**src/rtl/DMNIPkg.sv**
```systemverilog
// DMNIPkg: shared types for the DMNI BrLite send path.
// Provides br_payload_t (the message a requester hands to BrLite)
// and the encoding of the arbiter's debug state output.
package DMNIPkg;

    typedef struct packed {
        logic [3:0]  ksvc;        // kernel service code
        logic [15:0] seq_source;  // sequence number / source address
        logic [31:0] payload;     // message body
    } br_payload_t;

    localparam int BR_PAYLOAD_W = $bits(br_payload_t);

    // Encoding seen on br_send_arbiter.dbg_state_o
    localparam logic [1:0] DBG_IDLE    = 2'd0;
    localparam logic [1:0] DBG_SEND    = 2'd1;
    localparam logic [1:0] DBG_RELEASE = 2'd2;

endpackage

```
**src/rtl/rr_arbiter.sv**
```systemverilog
// rr_arbiter: combinational round-robin pick.
// Scans req_i starting at ptr_i+1 and wrapping at N; returns the first
// set requester.
//   req_i   : request vector
//   ptr_i   : index of the last served requester
//   valid_o : at least one request present
//   idx_o   : winning requester index
module rr_arbiter #(
    parameter int N  = 2,
    parameter int IW = $clog2(N)
) (
    input  logic [N-1:0]  req_i,
    input  logic [IW-1:0] ptr_i,
    output logic          valid_o,
    output logic [IW-1:0] idx_o
);

    logic [IW-1:0] cand;

    // Walk from the farthest offset back to the nearest so the nearest
    // requester after ptr_i is the last (winning) assignment.
    always_comb begin
        valid_o = 1'b0;
        idx_o   = '0;
        cand    = '0;
        for (int i = N; i >= 1; i--) begin
            cand = IW'((int'(ptr_i) + i) % N);
            if (req_i[cand]) begin
                valid_o = 1'b1;
                idx_o   = cand;
            end
        end
    end

endmodule

```
**src/rtl/br_send_arbiter.sv**
```systemverilog
// br_send_arbiter: shares the BrLite local send port among N_REQ requesters.
// A requester raises req_i[k] with data_i[k] and holds both until it sees
// ack_o[k] (accepted) or err_o[k] (dropped after TIMEOUT_CYC cycles).
//   clk_i, rst_ni      : clock, synchronous active-low reset
//   req_i, data_i      : per-requester request and payload
//   ack_o, err_o       : per-requester one-cycle completion pulses
//   br_local_busy_i    : BrLite busy, blocks new grants
//   br_req_o/br_data_o : BrLite send request and payload
//   br_ack_i           : BrLite acknowledge
//   grant_id_o         : current / last granted requester
//   dbg_state_o        : FSM state (DMNIPkg::DBG_*)
module br_send_arbiter
    import DMNIPkg::*;
#(
    parameter int N_REQ       = 2,
    parameter int TIMEOUT_CYC = 255
) (
    input  logic                     clk_i,
    input  logic                     rst_ni,
    input  logic [N_REQ-1:0]         req_i,
    input  br_payload_t              data_i [N_REQ],
    output logic [N_REQ-1:0]         ack_o,
    output logic [N_REQ-1:0]         err_o,
    input  logic                     br_local_busy_i,
    output logic                     br_req_o,
    input  logic                     br_ack_i,
    output br_payload_t              br_data_o,
    output logic [$clog2(N_REQ)-1:0] grant_id_o,
    output logic [1:0]               dbg_state_o
);

    localparam int IW = $clog2(N_REQ);
    localparam int CW = $clog2(TIMEOUT_CYC + 1);
    localparam logic [CW-1:0] TMO_LAST = CW'(TIMEOUT_CYC - 1);

    typedef enum logic [1:0] {
        IDLE    = 2'd0,
        SEND    = 2'd1,
        RELEASE = 2'd2
    } state_t;

    state_t           state_q, state_d;
    logic [IW-1:0]    ptr_q, ptr_d;
    logic [CW-1:0]    cnt_q, cnt_d;
    logic             br_req_q, br_req_d;
    br_payload_t      br_data_q, br_data_d;
    logic [IW-1:0]    grant_q, grant_d;
    logic [N_REQ-1:0] ack_q, ack_d;
    logic [N_REQ-1:0] err_q, err_d;

    logic             arb_valid;
    logic [IW-1:0]    arb_idx;

    rr_arbiter #(.N(N_REQ), .IW(IW)) u_rr (
        .req_i   (req_i),
        .ptr_i   (ptr_q),
        .valid_o (arb_valid),
        .idx_o   (arb_idx)
    );

    always_comb begin
        state_d   = state_q;
        ptr_d     = ptr_q;
        cnt_d     = cnt_q;
        br_req_d  = br_req_q;
        br_data_d = br_data_q;
        grant_d   = grant_q;
        ack_d     = '0;
        err_d     = '0;
        case (state_q)
            IDLE: begin
                if (arb_valid && !br_local_busy_i) begin
                    state_d   = SEND;
                    br_data_d = data_i[arb_idx];
                    grant_d   = arb_idx;
                    br_req_d  = 1'b1;
                    cnt_d     = '0;
                end
            end
            SEND: begin
                // Acknowledge is checked first so it beats a coincident timeout.
                if (br_ack_i) begin
                    br_req_d       = 1'b0;
                    ack_d[grant_q] = 1'b1;
                    ptr_d          = grant_q;
                    state_d        = RELEASE;
                end else if (cnt_q == TMO_LAST) begin
                    br_req_d       = 1'b0;
                    err_d[grant_q] = 1'b1;
                    ptr_d          = grant_q;
                    state_d        = RELEASE;
                end else begin
                    cnt_d = cnt_q + 1'b1;
                end
            end
            RELEASE: begin
                // Gives the served requester one cycle to drop its request.
                state_d = IDLE;
            end
            default: state_d = IDLE;
        endcase
    end

    always_ff @(posedge clk_i) begin
        if (!rst_ni) begin
            state_q   <= IDLE;
            ptr_q     <= IW'(N_REQ - 1);
            cnt_q     <= '0;
            br_req_q  <= 1'b0;
            br_data_q <= '0;
            grant_q   <= '0;
            ack_q     <= '0;
            err_q     <= '0;
        end else begin
            state_q   <= state_d;
            ptr_q     <= ptr_d;
            cnt_q     <= cnt_d;
            br_req_q  <= br_req_d;
            br_data_q <= br_data_d;
            grant_q   <= grant_d;
            ack_q     <= ack_d;
            err_q     <= err_d;
        end
    end

    assign br_req_o    = br_req_q;
    assign br_data_o   = br_data_q;
    assign grant_id_o  = grant_q;
    assign ack_o       = ack_q;
    assign err_o       = err_q;
    assign dbg_state_o = state_q;

endmodule

```
**config.mk**
```make
export PLATFORM = asap7
export DESIGN_NAME = br_send_arbiter
export DESIGN_NICKNAME = d
export VERILOG_FILES = /design/src/rtl/DMNIPkg.sv /design/src/rtl/rr_arbiter.sv /design/src/rtl/br_send_arbiter.sv
export SDC_FILE = /design/constraint.sdc
export NUM_CORES = 1
export LEC_CHECK = 0
export BUFFER_PORTS_ARGS = -buffer_cell BUFx2_ASAP7_75t_R
export CAP_MARGIN = 25
export CORE_ASPECT_RATIO = 1.5
export CORE_UTILIZATION = 30
export CORNER = BC
export DETAILED_ROUTE_END_ITERATION = 16
export GPL_ROUTABILITY_DRIVEN = 0
export SLEW_MARGIN = 25
export SYNTH_ARGS = -nofsm -noshare
export SYNTH_HDL_FRONTEND = slang
export SYNTH_SLANG_ARGS = --single-unit
```
**constraint.sdc**
```tcl
# times in ps, capacitances in fF
create_clock -name clk_i -period 407 [get_ports clk_i]
set_input_delay 40.7 -clock clk_i [delete_from_list [all_inputs] [get_ports clk_i]]
set_output_delay 40.7 -clock clk_i [all_outputs]
set_load 2 [all_outputs]
```
==> metrics.yaml, run 1 <==
placement:
  port_buffers: 169
  dp_hpwl_um: 956
  placed_area_um2: 64.6
clock_tree:
  numCtsBuffers: 9
  clk_pin_slew_worst_paths_ps: 18
  cts_max_path_buffers: 2
  ctsRootBufferMaster: "BUFx4"
  htreeDepth: 3
  cts_tree: "built"
  post-cts-setup-buffers: 0
  clk_latency_ps: 47
  cts_hold_buf: 0
  cts.repair.resized: 0
  cts_sinks: 69
route:
  drc: 0
  routed-wl-m4_um: 105
  vias: 4140
  wire_per_inst_um: 1.76
  drt-pass1-iter-count: 2
  wirelength_um: 1240
  dr.max_layer_used: "M5"
  ant_nets: 0
  wl_m2_um: 438
  avgViaCountPerCell: 5.86
  m3_length_um: 601
  drtIter0Drc: 68
setup_path:
  cp_cell_sequence: "NAND2x1 -> OR3x2 -> BUFx3 -> NAND2x1 -> OA211x2"
  crit_arrival_ps: 287
  cp.required_ps: 445
  crit_type: "reg2reg"
  cpMostUsedCell: "NAND2x1"
  path_buf_inv: 1
  crit-reg2reg-launch: "dbg_state_o[1]"
  cp.depth: 5
  worst_setup_path_start_kind: "register"
  slowest_delay_ps: 50
  rrSetupSlack_ps: 158
  cp_slowest_cell: "DFFHQNx1"
  crit_start: "dbg_state_o[1]"
  crit_end: "br_data_o[26]"
  cp_top_family: "simple AND/OR/NAND/NOR gates"
  critPathCaptureType: "register"
  critPathMaxFanout: 54
  r2r-end: "br_data_o[26]"
  reg2reg_depth: 5
pwr:
  finalPower_mw: 0.731
  power.leakage_nw: 40.9
  pwr-share-comb: 0.224
  p_int_mw: 0.545
  vdd_ir_drop_max_v: 0.00357
  switchingPower_mw: 0.187
  p_sw_frac: 0.255
  power.density_nw_per_um2: 10900
  p_seq_frac: 0.405
  p_clk_frac: 0.371
cells_and_area:
  area_delta_synth_final_pct: 32.0
  utilization: 0.406
  n_antenna_cell: 0
  drive_above_1_share: 0.531
  nNetsFinal: 696
  fin_area_um2: 67.3
yosys:
  synthArstFlopShare: 0
  ys_ff_latch: 69
  mappedNetlistArea_um2: 51.0
  synthTopCellsByArea: "DFFHQNx1 39%, OA211x2 12%, AO21x1 10%"
  yosysWarnings: 1
  yosysTopAreaCell: "DFFHQNx1"
  ys.flop_type: "DFFHQNx1"
  synth_nets: 541
  yosysUniqueCellTypes: 28
  syn_inst: 431
  ys_seq_area_frac: 0.395
  synth_top_area_frac: 0.395
  synth_area_per_cell_um2: 0.118
floorplan:
  fp.dieW_um: 12.6
  fp.dieH_um: 18.0
  start_util: 0.308
  fp.coreArea_um2: 166
  fp-row-count: 58
  die-area_um2: 227
  top_level_ports: 170
sta:
  hold_viol: 0
  max_freq_ghz: 4.02
  period_share: 0.611
  final-setup-viol-count: 0
  grt_setup_unrepaired: "false"
  slew_headroom: 0.530
  finalClockSkew_ps: 2.49
  whs_ps: 10.3
  tightestPinTransition_ps: 150
  finalMaxSlewViolations: 0
  finalSetupTns_ps: 0
  min_period_ps: 249
worst_hold_path:
  min_path_type: "in2reg"
global_route:
  grt.overflow.total: 0
  grt_usage: 0.0671
  grt_max_degree: 59
  grt_pass1_wl_um: 1970
  grt_pass1_vias: 4281
job:
  cap_viol_max_count: 0
outcome:
  status: "finished clean"
## worst reg2reg max path: stages, from the launching register on
cell and delay [ps]:
DFFHQNx1 50, NAND2x1 13, OR3x2 48, BUFx3 49, NAND2x1 57, OA211x2 23
## sequential cells by signal, summed over array words and instances (netlist names)
signal / count
br_data_o: 52
cnt_q: 8
ack_o: 2
dbg_state_o: 2
err_o: 2
br_req_o: 1
grant_id_o: 1
ptr_q: 1
## metrics by stage
stage                     instances  worst slack, ps
after floorplan                 431              237
after global placement          691              165
after detailed placement        691              162
after CTS                       707              170
after global routing            707              155
final                           707              158
## synthesized netlist by cell type, types with 2 or more instances
master / n
INVx1: 71
DFFHQNx1: 69
AO21x1: 60
AND2x2: 57
NAND2x1: 55
OA211x2: 54
BUFx2: 16
BUFx3: 8
AND3x1: 7
OA21x2: 5
BUFx4f: 4
NOR2x1: 4
AND4x1: 3
OAI21x1: 2
OR2x2: 2
OR3x1: 2
## layout by cell type (no fill, tap or decap)
master | Yosys | final
OA31x2 | 1 | 1
AND5x2 | 1 | 1
INVx2 | 1 | 1
NOR3x1 | 1 | 1
DFFHQNx1 | 69 | 69
OR3x1 | 2 | 1
BUFx12 | 0 | 1
INVx3 | 0 | 2
INVx1 | 71 | 71
OR4x1 | 1 | 1
AOI211x1 | 1 | 1
NAND2x1 | 55 | 55
NOR2x1 | 4 | 4
BUFx2 | 16 | 170
OAI21x1 | 2 | 2
AND5x1 | 1 | 1
OR2x2 | 2 | 2
OA211x2 | 54 | 54
BUFx3 | 8 | 3
AO21x1 | 60 | 60
AND4x1 | 3 | 3
BUFx4 | 0 | 9
OR4x2 | 1 | 1
OR3x2 | 1 | 2
XNOR2x2 | 1 | 1
AO21x2 | 1 | 1
AOI21x1 | 1 | 1
BUFx24 | 0 | 3
AND3x1 | 7 | 7
OA21x2 | 5 | 5
AND2x2 | 57 | 57
## how the worst min path moves through the flow
| stage | startpoint | endpoint | slack (ps) | depth (start not counted) |
|---|---|---|---|---|
| final | br_ack_i | ack_o[1] | 10 | 2 |
| after detailed placement | grant_id_o | ack_o[0] | 51 | 1 |
| after floorplan | br_ack_i | ack_o[0] | 41 | 1 |
| after CTS | br_ack_i | ack_o[1] | 8 | 2 |
| after global routing | br_ack_i | ack_o[0] | 8 | 2 |
| after global placement | br_req_o | br_req_o | 49 | 2 |
## kinds of logic (layout without fill, tap and decap cells)
| kind of cell | after synthesis | in the layout | share of synthesized area |
|---|---|---|---|
| AND/OR/NAND/NOR | 136 | 136 | 0.241 |
| AO/OA/AOI/OAI | 125 | 125 | 0.253 |
| buffers and inverters | 100 | 260 | 0.108 |
| flip-flops | 69 | 69 | 0.395 |
| XOR/XNOR | 1 | 1 | 0.00315 |
## per-layer routing
| metal | global-route usage | up-vias |
|---|---|---|
| M1 | - | 1714 |
| M2 | 0.130 | 2075 |
| M3 | 0.133 | 251 |
| M4 | 0.0272 | 100 |
| M5 | 0.0391 | 0 |
| M6 | 0 | 0 |
| M7 | 0 | - |
## cell type report
type	count	area [um^2]
Timing Repair Buffer	172	12.6
Multi-Input combinational cell	262	25.4
Tap cell	116	3.38
Clock buffer	14	2.54
Clock inverter	2	0.146
Fill cell	885	98.4
Sequential cell	69	20.1
Inverter	72	3.16
## power groups by stage
stage / clock (mW) / sequential, mW / combinational (mW)
after floorplan: 0 / 0.304 / 0.114
after global placement: 0 / 0.305 / 0.163
after detailed placement: 0 / 0.305 / 0.164
after CTS: 0.275 / 0.297 / 0.165
after global routing: 0.282 / 0.297 / 0.173
final: 0.271 / 0.296 / 0.163
Power figures use the tool's default switching activity.
==> run 2: changes to the inputs <==
==> constraint.sdc (replaced) <==
# times in ps, capacitances in fF
create_clock -name clk_i -period 250 [get_ports clk_i]
set_input_delay 25 -clock clk_i [delete_from_list [all_inputs] [get_ports clk_i]]
set_output_delay 25 -clock clk_i [all_outputs]
set_load 2 [all_outputs]
==> run 2 against run 1 <==
Net effect: sequential cell count unchanged; total power up 44%; cell count up 0.57%; clock skew about the same; via count down 1.9%; critical endpoint is now br_data_o[12]; register-to-register slack worse by 100 ps; maximum frequency up 29%; clock-buffer cell count unchanged; global-route usage down 0.25 points; hold slack worse by 3.1 ps.
==> metrics.yaml, run 2 (synthesized netlist as in run 1, its figures left out) <==
outcome:
  status: "finished clean"
pwr:
  vdd_ir_drop_max_v: 0.00564
  power.density_nw_per_um2: 15700
  power.leakage_nw: 40.5
  finalPower_mw: 1.05
setup_path:
  critPathMaxFanout: 56
  cp.required_ps: 288
  crit-reg2reg-launch: "dbg_state_o[1]"
  crit_type: "reg2reg"
  rrSetupSlack_ps: 57
  critPathCaptureType: "register"
  crit_start: "dbg_state_o[1]"
  crit_arrival_ps: 232
  worst_setup_path_start_kind: "register"
  r2r-end: "br_data_o[12]"
  crit_end: "br_data_o[12]"
  reg2reg_depth: 5
floorplan:
  fp.dieW_um: 12.6
  die-area_um2: 227
  fp-row-count: 58
  fp.dieH_um: 18.0
  fp.coreArea_um2: 166
  start_util: 0.308
  top_level_ports: 170
clock_tree:
  cts_sinks: 69
  numCtsBuffers: 9
  clk_latency_ps: 46
  clk_pin_slew_worst_paths_ps: 16
  post-cts-setup-buffers: 0
  htreeDepth: 3
  cts_tree: "built"
  cts_max_path_buffers: 2
  ctsRootBufferMaster: "BUFx4"
sta:
  hold_viol: 0
  tightestPinTransition_ps: 95.1
  finalMaxSlewViolations: 0
  final-setup-viol-count: 0
  whs_ps: 7.17
  min_period_ps: 193
  period_share: 0.773
  max_freq_ghz: 5.17
  grt_setup_unrepaired: "false"
  finalSetupTns_ps: 0
  slew_headroom: 0.703
  finalClockSkew_ps: 2.48
job:
  cap_viol_max_count: 0
cells_and_area:
  nNetsFinal: 702
  layout_common_cells: "172 x BUFx2, 71 x INVx1, 69 x DFFHQNx1"
  area_delta_synth_final_pct: 31.4
  largest_reg_flops: 52
  final_common_cell: "BUFx2"
  drive_above_1_share: 0.534
  fin_cells: 711
  n_antenna_cell: 0
route:
  ant_nets: 0
  drt-pass1-iter-count: 3
  drc: 0
  drtIter0Drc: 115
  avgViaCountPerCell: 5.71
  wire_per_inst_um: 1.69
  wirelength_um: 1200
  vias: 4062
global_route:
  grt_max_degree: 58
  grt_pass1_vias: 4284
  grt_pass1_wl_um: 1900
  grt_usage: 0.0646
  grt.overflow.total: 0
placement:
  port_buffers: 169
  dp_hpwl_um: 950
  place_inst: 695
worst_hold_path:
  min_path_type: "in2reg"
[run 2: layout make-up]
class	instances	area, um^2
Clock buffer	14	1.69
Fill cell	865	98.8
Inverter	72	3.16
Multi-Input combinational cell	262	25.4
Sequential cell	69	20.1
Tap cell	116	3.38
Timing Repair Buffer	178	13.3
[run 2: timing repair]
action | CTS | global route
hold buffers | 2 | 0
resized for setup | 0 | 0
hold endpoints to repair | 3 | 0
[run 2: power breakdown]
part	internal [mW]	switching [mW]	total, mW
logic	0.148	0.119	0.267
registers	0.459	0.0242	0.483
clock network	0.164	0.140	0.304
total	0.771	0.283	1.05
[run 2: through the flow]
stage          setup WS, ps  area [um^2]   util
2_1_floorplan          79.9         51.0      -
3_3_place_gp           68.4         65.2  0.393
3_5_place_dp           65.5         65.2  0.393
4_1_cts                69.0         67.0  0.404
5_1_grt                56.7         67.0  0.404
6_report               56.7         67.0  0.404
[run 2: worst max-delay path: stages (launching register included)]
cell and delay, ps:
DFFHQNx1 49, NAND2x1 12, OR3x2 34, BUFx6f 26, NAND2x1 18, OA211x2 22
[run 2: worst min path at each step]
stage / cells past startpoint / to / from / slack, ps
2_1_floorplan: 1 / ack_o[0] / br_ack_i / 25
3_5_place_dp: 2 / ack_o[0] / br_ack_i / 45
6_report: 3 / ack_o[0] / br_ack_i / 7
5_1_grt: 3 / ack_o[0] / br_ack_i / 5
4_1_cts: 3 / ack_o[0] / br_ack_i / 6
3_3_place_gp: 2 / ack_o[1] / br_ack_i / 44
[run 2: routing by layer]
metal,wire [um],track usage,up-vias
M1,-,-,1724
M2,431,0.123,2020
M3,575,0.131,221
M4,104,0.0276,97
M5,90,0.0352,0
M6,0,0,0
M7,0,0,-
==> run 3: changes to the inputs <==
==> constraint.sdc (replaced) <==
# times in ps, capacitances in fF
create_clock -name clk_i -period 200 [get_ports clk_i]
set_input_delay 20 -clock clk_i [delete_from_list [all_inputs] [get_ports clk_i]]
set_output_delay 20 -clock clk_i [all_outputs]
set_load 2 [all_outputs]
==> run 3 against run 2 <==
Net effect: non-clock buffer count grew 6; clock-buffer cell count is the same; combinational power grew 26%; global-route usage grew 0.14 points; sequential share of layout area shrank 0.61 points; sequential cell count is the same; first-iteration DRC count shrank 50%; via count grew 1.2%; clock skew grew 0.26 ps; final area grew 2.1%; critical path type unchanged; critical endpoint is now br_data_o[13].
==> metrics.yaml, run 3 (synthesized netlist as in run 1, its figures left out) <==
outcome:
  status: "finished clean"
sta:
  max_freq_ghz: 5.47
  final-setup-viol-count: 0
  slew_headroom: 0.794
  grt_setup_unrepaired: "false"
  min_period_ps: 183
  hold_viol: 0
  finalMaxSlewViolations: 0
  finalClockSkew_ps: 2.74
  finalSetupTns_ps: 0
  timing.final.ws_setup_ps: 17.2
  tightestPinTransition_ps: 65.9
  period_share: 0.914
  whs_ps: 4.18
setup_path:
  path_buf_inv: 1
  cpMostUsedCell: "NAND2x1"
  critPathMaxFanout: 37
  critPathCaptureType: "register"
  cp.required_ps: 240
  cp_cell_sequence: "NAND2x1 -> OR3x2 -> BUFx6f -> NAND2x1 -> OA211x2"
  crit_arrival_ps: 222
  slowest_delay_ps: 49
  cp_slowest_cell: "DFFHQNx1"
  worst_setup_path_start_kind: "register"
  cp_top_family: "simple AND/OR/NAND/NOR gates"
  crit_type: "reg2reg"
placement:
  post-place-ws_ps: 22.7
  dp_hpwl_um: 966
  port_buffers: 169
cells_and_area:
  utilization: 0.413
  fillCellCount: 877
  multi_input_area_um2: 25.4
  drive_above_1_share: 0.541
  largest_reg_flops: 52
  n_antenna_cell: 0
  seq_area_um2: 20.1
  final_common_cell: "BUFx2"
  area_delta_synth_final_pct: 34.1
  nNetsFinal: 708
  layout_common_cells: "173 x BUFx2, 71 x INVx1, 69 x DFFHQNx1"
global_route:
  grt_pass1_vias: 4209
  grt_use_m3: 0.132
  busiest_layer: "M3"
  grt_max_degree: 38
  use_m2: 0.126
  grt_pass1_wl_um: 1930
  m4_usage: 0.0276
  grt.overflow.total: 0
  grt_usage: 0.0660
job:
  cap_viol_max_count: 0
pwr:
  power.density_nw_per_um2: 21700
  vdd_ir_drop_max_v: 0.00728
  power.leakage_nw: 41.9
floorplan:
  start_util: 0.308
  fp-row-count: 58
  die-area_um2: 227
  top_level_ports: 170
  fp.coreArea_um2: 166
  fp.dieW_um: 12.6
  fp.dieH_um: 18.0
route:
  wire_per_inst_um: 1.70
  avgViaCountPerCell: 5.71
  drtIter0Drc: 58
  drc: 0
  vias: 4109
  ant_nets: 0
  wirelength_um: 1220
  drt-pass1-iter-count: 4
clock_tree:
  htreeDepth: 3
  cts_max_path_buffers: 2
  clk_pin_slew_worst_paths_ps: 18
  cts_tree: "built"
  cts.repair.resized: 0
  clk_latency_ps: 47
  numCtsBuffers: 9
  cts_sinks: 69
  ctsRootBufferMaster: "BUFx4"
worst_hold_path:
  min_path_type: "in2reg"
## run 3: cell types whose count changed in the layout (fill, tap and decap cells not counted), sizes merged
cell  delta
INV      +2
BUF      +6
## run 3: per-stage QoR
step	power (mW)	instances	area, um^2
finish	1.48	719	68.4
global route	1.52	719	68.4
CTS	1.49	719	68.4
detailed placement	0.957	699	65.4
global placement	0.955	699	65.4
floorplan	0.850	431	51.0
## run 3: per-layer routing
metal / up-vias / wire [um]
M7: - / 0
M6: 0 / 0
M5: 0 / 94
M4: 99 / 101
M3: 226 / 580
M2: 2046 / 444
M1: 1738 / -
## run 3: worst paths after layout
path                                startpoint            end  slack, ps  cells after the start
worst min-delay path                data_i[85]  br_data_o[33]          4                      3
worst max-delay path            dbg_state_o[1]  br_data_o[13]         17                      5
worst min register to register      grant_id_o       ack_o[0]         48                      1
worst max register to register  dbg_state_o[1]  br_data_o[13]         17                      5
## run 3: worst min-delay path: stages
cell and delay, ps:
BUFx2 11, AO21x1 13, OA211x2 21
## run 3: power by group
group	switching (mW)	total [mW]	internal [mW]
registers	0.0298	0.603	0.573
logic	0.150	0.336	0.186
clock network	0.199	0.545	0.345
total	0.379	1.48	1.10
## run 3: repair_timing
item,CTS,global route
hold buffers,4,0
setup endpoints to repair,0,0
setup buffers,0,0
endpoints found under the hold margin,5,0
## run 3: area by class of cell
| class | instances | area share |
|---|---|---|
| Sequential cell | 69 | 0.294 |
| Clock buffer | 14 | 0.0365 |
| Clock inverter | 2 | 0.00213 |
| Multi-Input combinational cell | 262 | 0.371 |
| Timing Repair Buffer | 184 | 0.200 |
| Tap cell | 116 | 0.0495 |
| Inverter | 72 | 0.0463 |
